**src/rtl/bpsk_frame_sync_if.sv**
```systemverilog
// rtl/bpsk_frame_sync_if.sv - symbol input and byte output bundle for bpsk_frame_sync
interface bpsk_frame_sync_if;
    logic       guess;
    logic       write;
    logic [7:0] data;
    logic       data_valid;
    logic [7:0] length;
    logic       frame_start;
    logic       frame_end;
    logic       inverted;
    logic       error;

    // Demodulator / stimulus side: drives symbols, observes framed bytes
    modport master (
        output guess, write,
        input  data, data_valid, length, frame_start, frame_end, inverted, error
    );

    // Framer side
    modport slave (
        input  guess, write,
        output data, data_valid, length, frame_start, frame_end, inverted, error
    );
endinterface

```
**src/rtl/bpsk_frame_sync.sv**
```systemverilog
// rtl/bpsk_frame_sync.sv - BPSK sync-word hunt, length capture and payload byte framing
module bpsk_frame_sync #(
    parameter logic [15:0] SYNC_WORD      = 16'h2DD4,
    parameter int          TIMEOUT_CYCLES = 256
) (
    input  logic              clk,
    input  logic              reset,
    bpsk_frame_sync_if.slave  bus
);
    localparam int TW = $clog2(TIMEOUT_CYCLES + 1);
    localparam logic [TW-1:0] TMO_LIMIT = TW'(TIMEOUT_CYCLES);

    localparam logic [1:0] S_HUNT    = 2'd0;
    localparam logic [1:0] S_LENGTH  = 2'd1;
    localparam logic [1:0] S_PAYLOAD = 2'd2;

    logic [1:0]    r_state;
    logic [15:0]   r_sr;
    logic [7:0]    r_byte;
    logic [2:0]    r_bit_cnt;
    logic [7:0]    r_byte_cnt;
    logic [TW-1:0] r_tmo;
    logic [7:0]    r_data;
    logic          r_data_valid;
    logic [7:0]    r_length;
    logic          r_frame_start;
    logic          r_frame_end;
    logic          r_inverted;
    logic          r_error;

    logic [15:0]   w_sr_next;
    logic [7:0]    w_byte_next;
    logic [7:0]    w_byte_cnt_next;

    // Post-shift views: sync match and byte completion look at the value including this symbol
    assign w_sr_next       = {r_sr[14:0], bus.guess};
    assign w_byte_next     = {r_byte[6:0], bus.guess ^ r_inverted};
    assign w_byte_cnt_next = r_byte_cnt + 8'd1;

    // Framing state machine; every return to HUNT wipes sr/byte/bit state so stale bits cannot re-match
    always_ff @(posedge clk) begin
        if (reset) begin
            r_state       <= S_HUNT;
            r_sr          <= '0;
            r_byte        <= '0;
            r_bit_cnt     <= '0;
            r_byte_cnt    <= '0;
            r_tmo         <= '0;
            r_data        <= '0;
            r_data_valid  <= 1'b0;
            r_length      <= '0;
            r_frame_start <= 1'b0;
            r_frame_end   <= 1'b0;
            r_inverted    <= 1'b0;
            r_error       <= 1'b0;
        end else begin
            r_data_valid  <= 1'b0;
            r_frame_start <= 1'b0;
            r_frame_end   <= 1'b0;
            r_error       <= 1'b0;
            case (r_state)
                S_HUNT: begin
                    r_tmo <= '0;
                    if (bus.write) begin
                        r_sr <= w_sr_next;
                        if (w_sr_next == SYNC_WORD) begin
                            r_inverted <= 1'b0;
                            r_state    <= S_LENGTH;
                        end else if (w_sr_next == ~SYNC_WORD) begin
                            r_inverted <= 1'b1;
                            r_state    <= S_LENGTH;
                        end
                    end
                end
                S_LENGTH, S_PAYLOAD: begin
                    if (bus.write) begin
                        r_tmo     <= '0;
                        r_byte    <= w_byte_next;
                        r_bit_cnt <= r_bit_cnt + 3'd1;
                        if (r_bit_cnt == 3'd7) begin
                            if (r_state == S_LENGTH) begin
                                r_length      <= w_byte_next;
                                r_frame_start <= 1'b1;
                                r_byte_cnt    <= '0;
                                if (w_byte_next == 8'd0) begin
                                    r_frame_end <= 1'b1;
                                    r_state     <= S_HUNT;
                                    r_sr        <= '0;
                                    r_byte      <= '0;
                                end else begin
                                    r_state <= S_PAYLOAD;
                                end
                            end else begin
                                r_data       <= w_byte_next;
                                r_data_valid <= 1'b1;
                                r_byte_cnt   <= w_byte_cnt_next;
                                if (w_byte_cnt_next == r_length) begin
                                    r_frame_end <= 1'b1;
                                    r_state     <= S_HUNT;
                                    r_sr        <= '0;
                                    r_byte      <= '0;
                                end
                            end
                        end
                    end else if (r_tmo == TMO_LIMIT) begin
                        r_error    <= 1'b1;
                        r_state    <= S_HUNT;
                        r_sr       <= '0;
                        r_byte     <= '0;
                        r_bit_cnt  <= '0;
                        r_byte_cnt <= '0;
                        r_tmo      <= '0;
                    end else begin
                        r_tmo <= r_tmo + TW'(1);
                    end
                end
                default: begin
                    r_state   <= S_HUNT;
                    r_sr      <= '0;
                    r_byte    <= '0;
                    r_bit_cnt <= '0;
                    r_tmo     <= '0;
                end
            endcase
        end
    end

    assign bus.data        = r_data;
    assign bus.data_valid  = r_data_valid;
    assign bus.length      = r_length;
    assign bus.frame_start = r_frame_start;
    assign bus.frame_end   = r_frame_end;
    assign bus.inverted    = r_inverted;
    assign bus.error       = r_error;
endmodule

```
**src/flat_wrapper.sv**
```systemverilog
// flat-port wrapper written by rule: the top's interface ports become plain ports
module bpsk_frame_sync_flat 
#(
    parameter logic [15:0] SYNC_WORD      = 16'h2DD4,
    parameter int          TIMEOUT_CYCLES = 256
)
  (clk, reset, bus_guess, bus_write, bus_data, bus_data_valid, bus_length, bus_frame_start, bus_frame_end, bus_inverted, bus_error);
  bpsk_frame_sync_if bus_i ();
  input  logic clk;
  input  logic reset;
  input wire logic [$bits(bus_i.guess)-1:0] bus_guess;
  input wire logic [$bits(bus_i.write)-1:0] bus_write;
  output wire logic [$bits(bus_i.data)-1:0] bus_data;
  output wire logic [$bits(bus_i.data_valid)-1:0] bus_data_valid;
  output wire logic [$bits(bus_i.length)-1:0] bus_length;
  output wire logic [$bits(bus_i.frame_start)-1:0] bus_frame_start;
  output wire logic [$bits(bus_i.frame_end)-1:0] bus_frame_end;
  output wire logic [$bits(bus_i.inverted)-1:0] bus_inverted;
  output wire logic [$bits(bus_i.error)-1:0] bus_error;
  assign bus_i.guess = bus_guess;
  assign bus_i.write = bus_write;
  assign bus_data = bus_i.data;
  assign bus_data_valid = bus_i.data_valid;
  assign bus_length = bus_i.length;
  assign bus_frame_start = bus_i.frame_start;
  assign bus_frame_end = bus_i.frame_end;
  assign bus_inverted = bus_i.inverted;
  assign bus_error = bus_i.error;
  bpsk_frame_sync #(.SYNC_WORD(SYNC_WORD), .TIMEOUT_CYCLES(TIMEOUT_CYCLES)) u_core (.clk(clk), .reset(reset), .bus(bus_i));
endmodule
```
**config.mk**
```make
export PLATFORM = ihp-sg13g2
export DESIGN_NAME = bpsk_frame_sync_flat
export DESIGN_NICKNAME = d
export VERILOG_FILES = /design/src/rtl/bpsk_frame_sync_if.sv /design/src/rtl/bpsk_frame_sync.sv /design/src/flat_wrapper.sv
export SDC_FILE = /design/constraint.sdc
export NUM_CORES = 1
export LEC_CHECK = 0
export ABC_AREA = 1
export BUFFER_PORTS_ARGS = -buffer_cell sg13g2_buf_2
export CAP_MARGIN = 40
export CORE_MARGIN = 20
export CORE_UTILIZATION = 35
export CTS_CLUSTER_SIZE = 7
export DETAILED_ROUTE_END_ITERATION = 6
export GPL_ROUTABILITY_DRIVEN = 1
export SYNTH_ARGS = -nofsm -noshare
export SYNTH_HDL_FRONTEND = slang
export SYNTH_SLANG_ARGS = --single-unit
```
**constraint.sdc**
```tcl
create_clock -name clk -period 2.1 [get_ports clk]
set_input_delay 0.525 -clock clk [delete_from_list [all_inputs] [get_ports clk]]
set_output_delay 0.525 -clock clk [all_outputs]
set_load 0.005 [all_outputs]
```
==> flow_metrics.tcl, run 1 <==
set metrics [dict create \
    status "finished, violations left" \
    violations "max-fanout violations" \
    start_util 0.362 \
    ys_ff_latch 65 \
    grt_pass1_vias 2917 \
    io_buffers 24 \
    diodes 0 \
    yosysWarningCount 1 \
    crit_cells 12 \
    final_common_cell "nand2_1" \
    fin_util 0.433 \
    post-route-min-period_ns 1.85 \
    criticalPathCategory "flip-flop to flip-flop" \
    drtIter0Drc 136 \
    hold_buffers 0 \
    reg2regPathDepth 12 \
    htree_num_levels 4 \
    slowest_stage "dfrbpq_1" \
    startpoint_type "flip-flop" \
    path_buf_inv 2 \
    syn_to_final_growth_pct 19.6 \
    gr-total-overflow 0 \
    power-per-cell-area_nw_per_um2 479 \
    synth_cell_types 27 \
    drv_fanout 1 \
    die_y_um 173 \
    cp-end-kind "flip-flop" \
    n_fill_cell 1048 \
    clock_latency_ns 0.33 \
    syn_area_um2 6150 \
    rows 34 \
    die_w_um 173 \
    cts.clk_slew.worst_paths_ns 0.03 \
    cp_cell_sequence "nand3_1 > nor2_2 > nand4_1 > xnor2_1 > xnor2_1 > nand2_2 > nand2_2 > buf_1 > buf_1 > nand4_1 > nand2_1 > nor2_2" \
    ir_drop_v 0.00325 \
    cts_sinks 65 \
    hold_viol 0 \
    crit_family "simple AND/OR/NAND/NOR gates" \
    final_max_slew_viol_count 0 \
    period_share 0.883 \
    ant_nets 0 \
    crit_arrival_ns 2.07 \
    tapCellCount 0 \
    finalSetupTns_ns 0 \
    syn_avg_cell_area_um2 14.6 \
    antenna_found_initial 0 \
    cts_max_path_buffers 2 \
    clock.fmax_ghz 0.539 \
    syn_inst 421 \
    cp.required_ns 2.32 \
    drive_above_1_share 0.124 \
    worst-path-max-fanout 8 \
    worstMarginPinSlew_ns 0.237 \
    rsz0062_at_grt "false" \
    num_io_pins 25 \
    fin_nets 539 \
    postCtsSetupBuffers 0 \
    gp_congestion 0.453 \
    core_um2 17000 \
    cts_tree "done" \
    clock_skew_ns 0.00378 \
    post_cts_resized 0 \
    hold_depth 1 \
    grt_max_degree 17 \
    numCtsBuffers 17 \
    seq_area_frac_synth 0.518 \
    r2r_slack_ns 0.25 \
    clockRootBuffer "buf_4" \
    dr_total_vias 2909 \
    setup_viol_count_final 0 \
    vias_per_cell 5.31 \
    holdCritPathClass "flip-flop to flip-flop" \
    maxCapViolations 0 \
    final_cell_mix "nand2_1, inv_1, dfrbpq_1, tiehi, nor2_1" \
    wirelength_um 10200 \
    relSlewSlack 0.906 \
    track_usage 0.0499 \
    cpPeakStageDelay_ns 0.25 \
    dieArea_um2 29800 \
    leakage_nw 628 \
    first_pass_iters 4 \
    dp_hpwl_um 7850 \
    grt_pass1_wl_um 16900 \
    route.detailed.drc 0 \
    routedWlPerCell_um 18.6 \
]
per-stage QoR:
step	area, um^2	setup slack, ns	cells	power (mW)	hold WS, ns
finish	7350	0.246	548	3.53	0.267
global route	7350	0.0274	548	3.70	0.281
CTS	7350	0.263	548	3.55	0.271
detailed placement	6880	0.193	516	2.58	0.262
global placement	6880	0.274	516	2.56	0.262
floorplan	6610	0.541	485	2.44	0.246
sequential cells by signal (all words and copies together) (netlist names):
| signal | count |
|---|---|
| u_core.r_sr | 15 |
| u_core.r_tmo | 9 |
| u_core.bus.data | 8 |
| u_core.bus.length | 8 |
| u_core.r_byte_cnt | 8 |
| u_core.r_byte | 7 |
| u_core.r_bit_cnt | 3 |
| u_core.r_state | 2 |
| u_core.bus.data_valid | 1 |
| u_core.bus.error | 1 |
| u_core.bus.frame_end | 1 |
| u_core.bus.frame_start | 1 |
| u_core.bus.inverted | 1 |
cell families after synthesis:
kind of cell	after synthesis	synth area share
simple gates	222	0.308
buf+inv	67	0.0670
compound gates	60	0.0920
xor+xnor	6	0.0142
flops	65	0.518
other cells	1	0.00118
final timing paths:
kind / start / to
setup / recovery: u_core.r_byte_cnt[0] / u_core.r_sr[5]
hold / removal: u_core.r_tmo[0] / u_core.r_tmo[0]
setup reg to reg: u_core.r_byte_cnt[0] / u_core.r_sr[5]
hold reg to reg: u_core.r_tmo[0] / u_core.r_tmo[0]
power by group:
group	switching, mW	total, mW	internal, mW
Clock	0.368	0.964	0.595
Combinational	0.394	0.635	0.241
Sequential	0.0738	1.93	1.85
routing by layer:
layer / up-vias / GRT usage / routed length [um] / part of all wire
Metal1: 1604 / - / - / -
Metal2: 1264 / 0.129 / 5750 / 0.56
Metal3: 41 / 0.0760 / 4250 / 0.42
Metal4: 0 / 0 / 204 / 0.020
Metal5: - / 0 / 0 / 0
cell usage after synthesis:
master | instances | area [um^2]
nor4_1 | 5 | 54.4
buf_8 | 1 | 23.6
nor2b_2 | 1 | 12.7
buf_1 | 14 | 102
a21o_1 | 1 | 12.7
nor2_2 | 22 | 240
nand2b_1 | 5 | 45.4
o21ai_1 | 24 | 218
nand2_1 | 72 | 523
nand2_2 | 3 | 32.7
tiehi | 1 | 7.26
inv_1 | 51 | 278
and3_1 | 1 | 12.7
and2_1 | 1 | 9.07
nand4_1 | 24 | 261
nand3b_1 | 1 | 12.7
a221oi_1 | 1 | 14.5
nand3_1 | 11 | 99.8
xnor2_1 | 4 | 58.1
a22oi_1 | 7 | 75.9
buf_2 | 1 | 9.07
dfrbpq_1 | 65 | 3180
nor3_1 | 15 | 136
xor2_1 | 2 | 29.0
a21oi_1 | 27 | 245
nor2_1 | 55 | 399
nor2b_1 | 6 | 54.4
final cells by class:
| class | instances | area [um^2] | share of cell area |
|---|---|---|---|
| inverters | 51 | 278 | 0.0377 |
| flip-flops and latches | 65 | 3180 | 0.433 |
| tie cells | 65 | 472 | 0.0642 |
| clock buffers | 17 | 392 | 0.0533 |
| multi-input cells | 288 | 2550 | 0.346 |
| clock inverters | 15 | 81.6 | 0.0111 |
| repair buffers | 47 | 401 | 0.0545 |
worst reg2reg max path, delay by kind of cell (launching register included):
kind / cells / stage delay [ns]
flops: 1 / 0.25
buf+inv: 2 / 0.35
xor+xnor: 2 / 0.29
simple gates: 8 / 0.86
No activity file was read; power rests on OpenSTA's default activity.
==> inputs of run 2 (changes only) <==
--- a/config.mk
+++ b/config.mk
@@ -13,6 +13,7 @@
 export CTS_CLUSTER_SIZE = 7
 export DETAILED_ROUTE_END_ITERATION = 6
 export GPL_ROUTABILITY_DRIVEN = 1
+export PLACE_DENSITY_LB_ADDON = 0.12
 export SYNTH_ARGS = -nofsm -noshare
 export SYNTH_HDL_FRONTEND = slang
 export SYNTH_SLANG_ARGS = --single-unit
==> flow_metrics.tcl, run 2 (synthesis gave the netlist of run 1 again) <==
set metrics [dict create \
    status "finished, violations left" \
    violations "max-fanout violations" \
    routedWlPerCell_um 19.7 \
    cpPeakStageDelay_ns 0.24 \
    drv_fanout 1 \
    worstMarginPinSlew_ns 0.329 \
    wirelength_um 10800 \
    postCtsSetupBuffers 0 \
    slowest_stage "dfrbpq_1" \
    largest_reg_flops 15 \
    drive_above_1_share 0.124 \
    dp_hpwl_um 8230 \
    ir_drop_v 0.00700 \
    dieArea_um2 29800 \
    worst-path-max-fanout 8 \
    final_common_cell "nand2_1" \
    hold_buffers 0 \
    numCtsBuffers 17 \
    cp_cell_sequence "nand3_1 > nor2_2 > nand2_1 > nand2_1 > nand2_1 > xnor2_1 > nand2_1 > nor2_2 > nand2_2 > nand2_2 > buf_1 > buf_1 > nand4_1 > nand2_1 > nor2_2" \
    start_util 0.362 \
    final_cell_mix "nand2_1, inv_1, dfrbpq_1, tiehi, nor2_1" \
    diodes 0 \
    gr-total-overflow 0 \
    final_max_slew_viol_count 0 \
    die_w_um 173 \
    clock_latency_ns 0.34 \
    post-route-min-period_ns 1.80 \
    htree_num_levels 4 \
    syn_to_final_growth_pct 19.8 \
    vias_per_cell 5.26 \
    post_cts_resized 0 \
    crit_arrival_ns 2.02 \
    grt_pass1_vias 3012 \
    antenna_found_initial 0 \
    ant_nets 0 \
    num_io_pins 25 \
    setup_viol_count_final 0 \
    cp.required_ns 2.33 \
    holdCritPathClass "flip-flop to flip-flop" \
    cp-end-kind "flip-flop" \
    dr_wl_metal4_um 92 \
    drtIter0Drc 105 \
    drt-metal2-wl_um 5770 \
    core_um2 17000 \
    hold_viol 0 \
    startpoint_type "flip-flop" \
    regMostFlops "u_core.r_sr" \
    cts_max_path_buffers 2 \
    gp_congestion 0.467 \
    leakage_nw 619 \
    maxCapViolations 0 \
    tapCellCount 0 \
    clock.fmax_ghz 0.557 \
    rsz0062_at_grt "false" \
    cpMostUsedCell "nand2_1" \
    power-per-cell-area_nw_per_um2 482 \
    grt_max_degree 17 \
    top_regs "u_core.r_sr x15, u_core.r_tmo x9" \
    cts_sinks 65 \
    pre_cts_ws_ns 0.245 \
    fin_nets 541 \
    route.detailed.drc 0 \
    relSlewSlack 0.869 \
    clock_skew_ns 0.00424 \
    track_usage 0.0536 \
    dr_total_vias 2893 \
    cts_tree "done" \
    first_pass_iters 4 \
    rows 34 \
    period_share 0.855 \
    grt_pass1_wl_um 17900 \
    finalSetupTns_ns 0 \
    criticalPathCategory "flip-flop to flip-flop" \
    die_y_um 173 \
    cts.clk_slew.worst_paths_ns 0.03 \
    dr_wl_metal3_um 4950 \
    layout_setup_ws_ns 0.304 \
    io_buffers 24 \
    clockRootBuffer "buf_4" \
]
run 2: worst paths after layout:
kind / from / to / slack (ns) / depth (start not counted)
worst min register to register: u_core.r_tmo[0] / u_core.r_tmo[0] / 0.27 / 1
worst max-delay path: u_core.r_byte_cnt[0] / u_core.r_sr[7] / 0.30 / 15
worst min-delay path: u_core.r_tmo[0] / u_core.r_tmo[0] / 0.27 / 1
worst max register to register: u_core.r_byte_cnt[0] / u_core.r_sr[7] / 0.30 / 15
run 2: through the flow:
step	std cells	util	power, mW	instance area [um^2]	hold WS (ns)
after global routing	550	0.434	3.72	7370	0.286
after global placement	518	0.406	2.58	6890	0.261
after floorplan	485	-	2.44	6610	0.246
final	550	0.434	3.55	7370	0.272
after detailed placement	518	0.406	2.58	6890	0.267
after CTS	550	0.434	3.58	7370	0.277
run 2: routing by layer:
metal   GRT usage  vias up  part of all wire
Metal1          -     1612                 -
Metal2      0.130     1256              0.53
Metal3     0.0886       25              0.46
Metal4          0        0            0.0085
Metal5          0        -                 0
run 2: worst max-delay path: cells and delay by family (launching register included):
family | cells | cell delay, ns
buffers and inverters | 2 | 0.36
flip-flops | 1 | 0.24
AND/OR/NAND/NOR | 12 | 1.00
XOR/XNOR | 1 | 0.08
run 2: cell type report:
cell class | instances | area (um^2)
clock buffer | 17 | 392
clock inverter | 15 | 81.6
fill | 1078 | 9600
inverter | 51 | 278
multi-input combinational | 288 | 2550
sequential | 65 | 3180
tie | 65 | 472
timing repair buffer | 49 | 415
run 2: power by group:
part | internal (mW) | switching [mW] | total (mW)
Clock | 0.596 | 0.384 | 0.980
Combinational | 0.241 | 0.402 | 0.643
Sequential | 1.85 | 0.0760 | 1.93
Total | 2.69 | 0.861 | 3.55
==> inputs of run 3 (changes only) <==
--- a/config.mk
+++ b/config.mk
@@ -6,12 +6,12 @@
 export NUM_CORES = 1
 export LEC_CHECK = 0
 export ABC_AREA = 1
-export BUFFER_PORTS_ARGS = -buffer_cell sg13g2_buf_2
 export CAP_MARGIN = 40
 export CORE_MARGIN = 20
-export CORE_UTILIZATION = 35
+export CORE_UTILIZATION = 62
 export CTS_CLUSTER_SIZE = 7
 export DETAILED_ROUTE_END_ITERATION = 6
+export DONT_BUFFER_PORTS = 1
 export GPL_ROUTABILITY_DRIVEN = 1
 export PLACE_DENSITY_LB_ADDON = 0.12
 export SYNTH_ARGS = -nofsm -noshare
==> flow_metrics.tcl, run 3 (synthesis gave the netlist of run 1 again) <==
set metrics [dict create \
    finalPower_mw 3.52 \
    drtIter0Drc 182 \
    core_um2 9390 \
    power-per-cell-area_nw_per_um2 494 \
    routedWlPerCell_um 19.2 \
    drv_fanout 1 \
    io_buffers 0 \
    finalSetupTns_ns 0 \
    antenna_found_initial 0 \
    holdCritPathClass "primary input to flip-flop" \
    grt_max_degree 17 \
    maxCapViolations 0 \
    cp.required_ns 2.31 \
    place_inst 491 \
    top_regs "u_core.r_sr x15, u_core.r_tmo x9" \
    worstMarginPinSlew_ns 0.305 \
    grt_pass1_wl_um 16100 \
    cp-end-kind "flip-flop" \
    htree_num_levels 4 \
    clock_skew_ns 0.00397 \
    final_cell_mix "nand2_1, inv_1, dfrbpq_1, tiehi, nor2_1" \
    hold_buffers 0 \
    ir_drop_v 0.00486 \
    period_share 0.851 \
    numCtsBuffers 17 \
    diodes 0 \
    first_pass_iters 4 \
    start_util 0.655 \
    clockRootBuffer "buf_4" \
    postCtsSetupBuffers 0 \
    route.detailed.drc 0 \
    slowest_stage "dfrbpq_1" \
    dieArea_um2 19500 \
    status "finished, violations left" \
    dp_hpwl_um 7660 \
    startpoint_type "flip-flop" \
    crit_arrival_ns 2.00 \
    crit_family "simple AND/OR/NAND/NOR gates" \
    largest_reg_flops 15 \
    clock.fmax_ghz 0.559 \
    tapCellCount 0 \
    cts_tree "done" \
    relSlewSlack 0.878 \
    final_cells 523 \
    ant_nets 0 \
    rows 25 \
    fin_nets 514 \
    track_usage 0.0723 \
    violations "max-fanout violations" \
    worst-path-max-fanout 8 \
    setup_viol_count_final 0 \
    final_common_cell "nand2_1" \
    fin_hold_ws_ns 0.253 \
    cts_max_path_buffers 2 \
    num_io_pins 25 \
    syn_to_final_growth_pct 15.9 \
    wirelength_um 10100 \
    cts.clk_slew.worst_paths_ns 0.03 \
    cpMostUsedCell "nand2_2" \
    drive_above_1_share 0.0841 \
    n_fill_cell 412 \
    final_max_slew_viol_count 0 \
    die_y_um 140 \
    post_cts_resized 0 \
    rsz0062_at_grt "false" \
    regMostFlops "u_core.r_sr" \
    cts_sinks 65 \
    post-route-min-period_ns 1.79 \
    cp_cell_sequence "nand3_1 > nor2_2 > nand3_1 > nand2b_1 > nand2_1 > xnor2_1 > nor2_2 > nand2_2 > nand2_2 > nand2_2 > nor2b_2 > buf_8 > nor2_1 > nor2_1" \
    gr-total-overflow 0 \
    criticalPathCategory "flip-flop to flip-flop" \
    vias_per_cell 5.55 \
    leakage_nw 177 \
    grt_pass1_vias 2731 \
    die_w_um 140 \
    cpPeakStageDelay_ns 0.24 \
    path_buf_inv 1 \
    hold_viol 0 \
    gp_congestion 0.474 \
    dr_total_vias 2902 \
    clock_latency_ns 0.33 \
]
run 3: where the power goes:
group | internal (mW) | total, mW | switching (mW)
logic | 0.239 | 0.641 | 0.402
registers | 1.85 | 1.93 | 0.0742
clock network | 0.594 | 0.951 | 0.357
total | 2.69 | 3.52 | 0.834
run 3: final timing paths:
kind                                      startpoint               end  slack [ns]  cells past startpoint
worst max-delay path            u_core.r_byte_cnt[0]    u_core.r_sr[3]        0.31                     14
worst max register to register  u_core.r_byte_cnt[0]    u_core.r_sr[3]        0.31                     14
worst min-delay path                           reset  u_core.r_byte[0]        0.25                      1
worst min register to register       u_core.r_tmo[0]   u_core.r_tmo[0]        0.28                      1
run 3: per-stage QoR:
stage	setup slack, ns	util	area (um^2)
after floorplan	0.541	-	6610
after global placement	0.368	0.709	6660
after detailed placement	0.277	0.709	6660
after CTS	0.320	0.759	7130
after global routing	0.139	0.759	7130
final	0.313	0.759	7130
run 3: area by class of cell:
cell class,count,area (um^2),area share
inverters,51,278,0.0389
tie cells,65,472,0.0662
clock buffers,17,392,0.0550
multi-input cells,288,2550,0.357
repair buffers,22,176,0.0247
clock inverters,15,81.6,0.0115
flip-flops and latches,65,3180,0.447
run 3: worst reg2reg max path: cells and delay by family, from the launching register on:
kind	cells	stage delay (ns)
xor gates and xnor gates	1	0.12
buffers and inverters	1	0.16
DFF	1	0.24
and+or+nand+nor	12	1.16
run 3: routing by layer:
metal,GRT usage,up-vias,wire [um]
Metal5,0,-,9
Metal4,0,3,415
Metal3,0.112,89,4300
Metal2,0.186,1254,5340
Metal1,-,1556,-
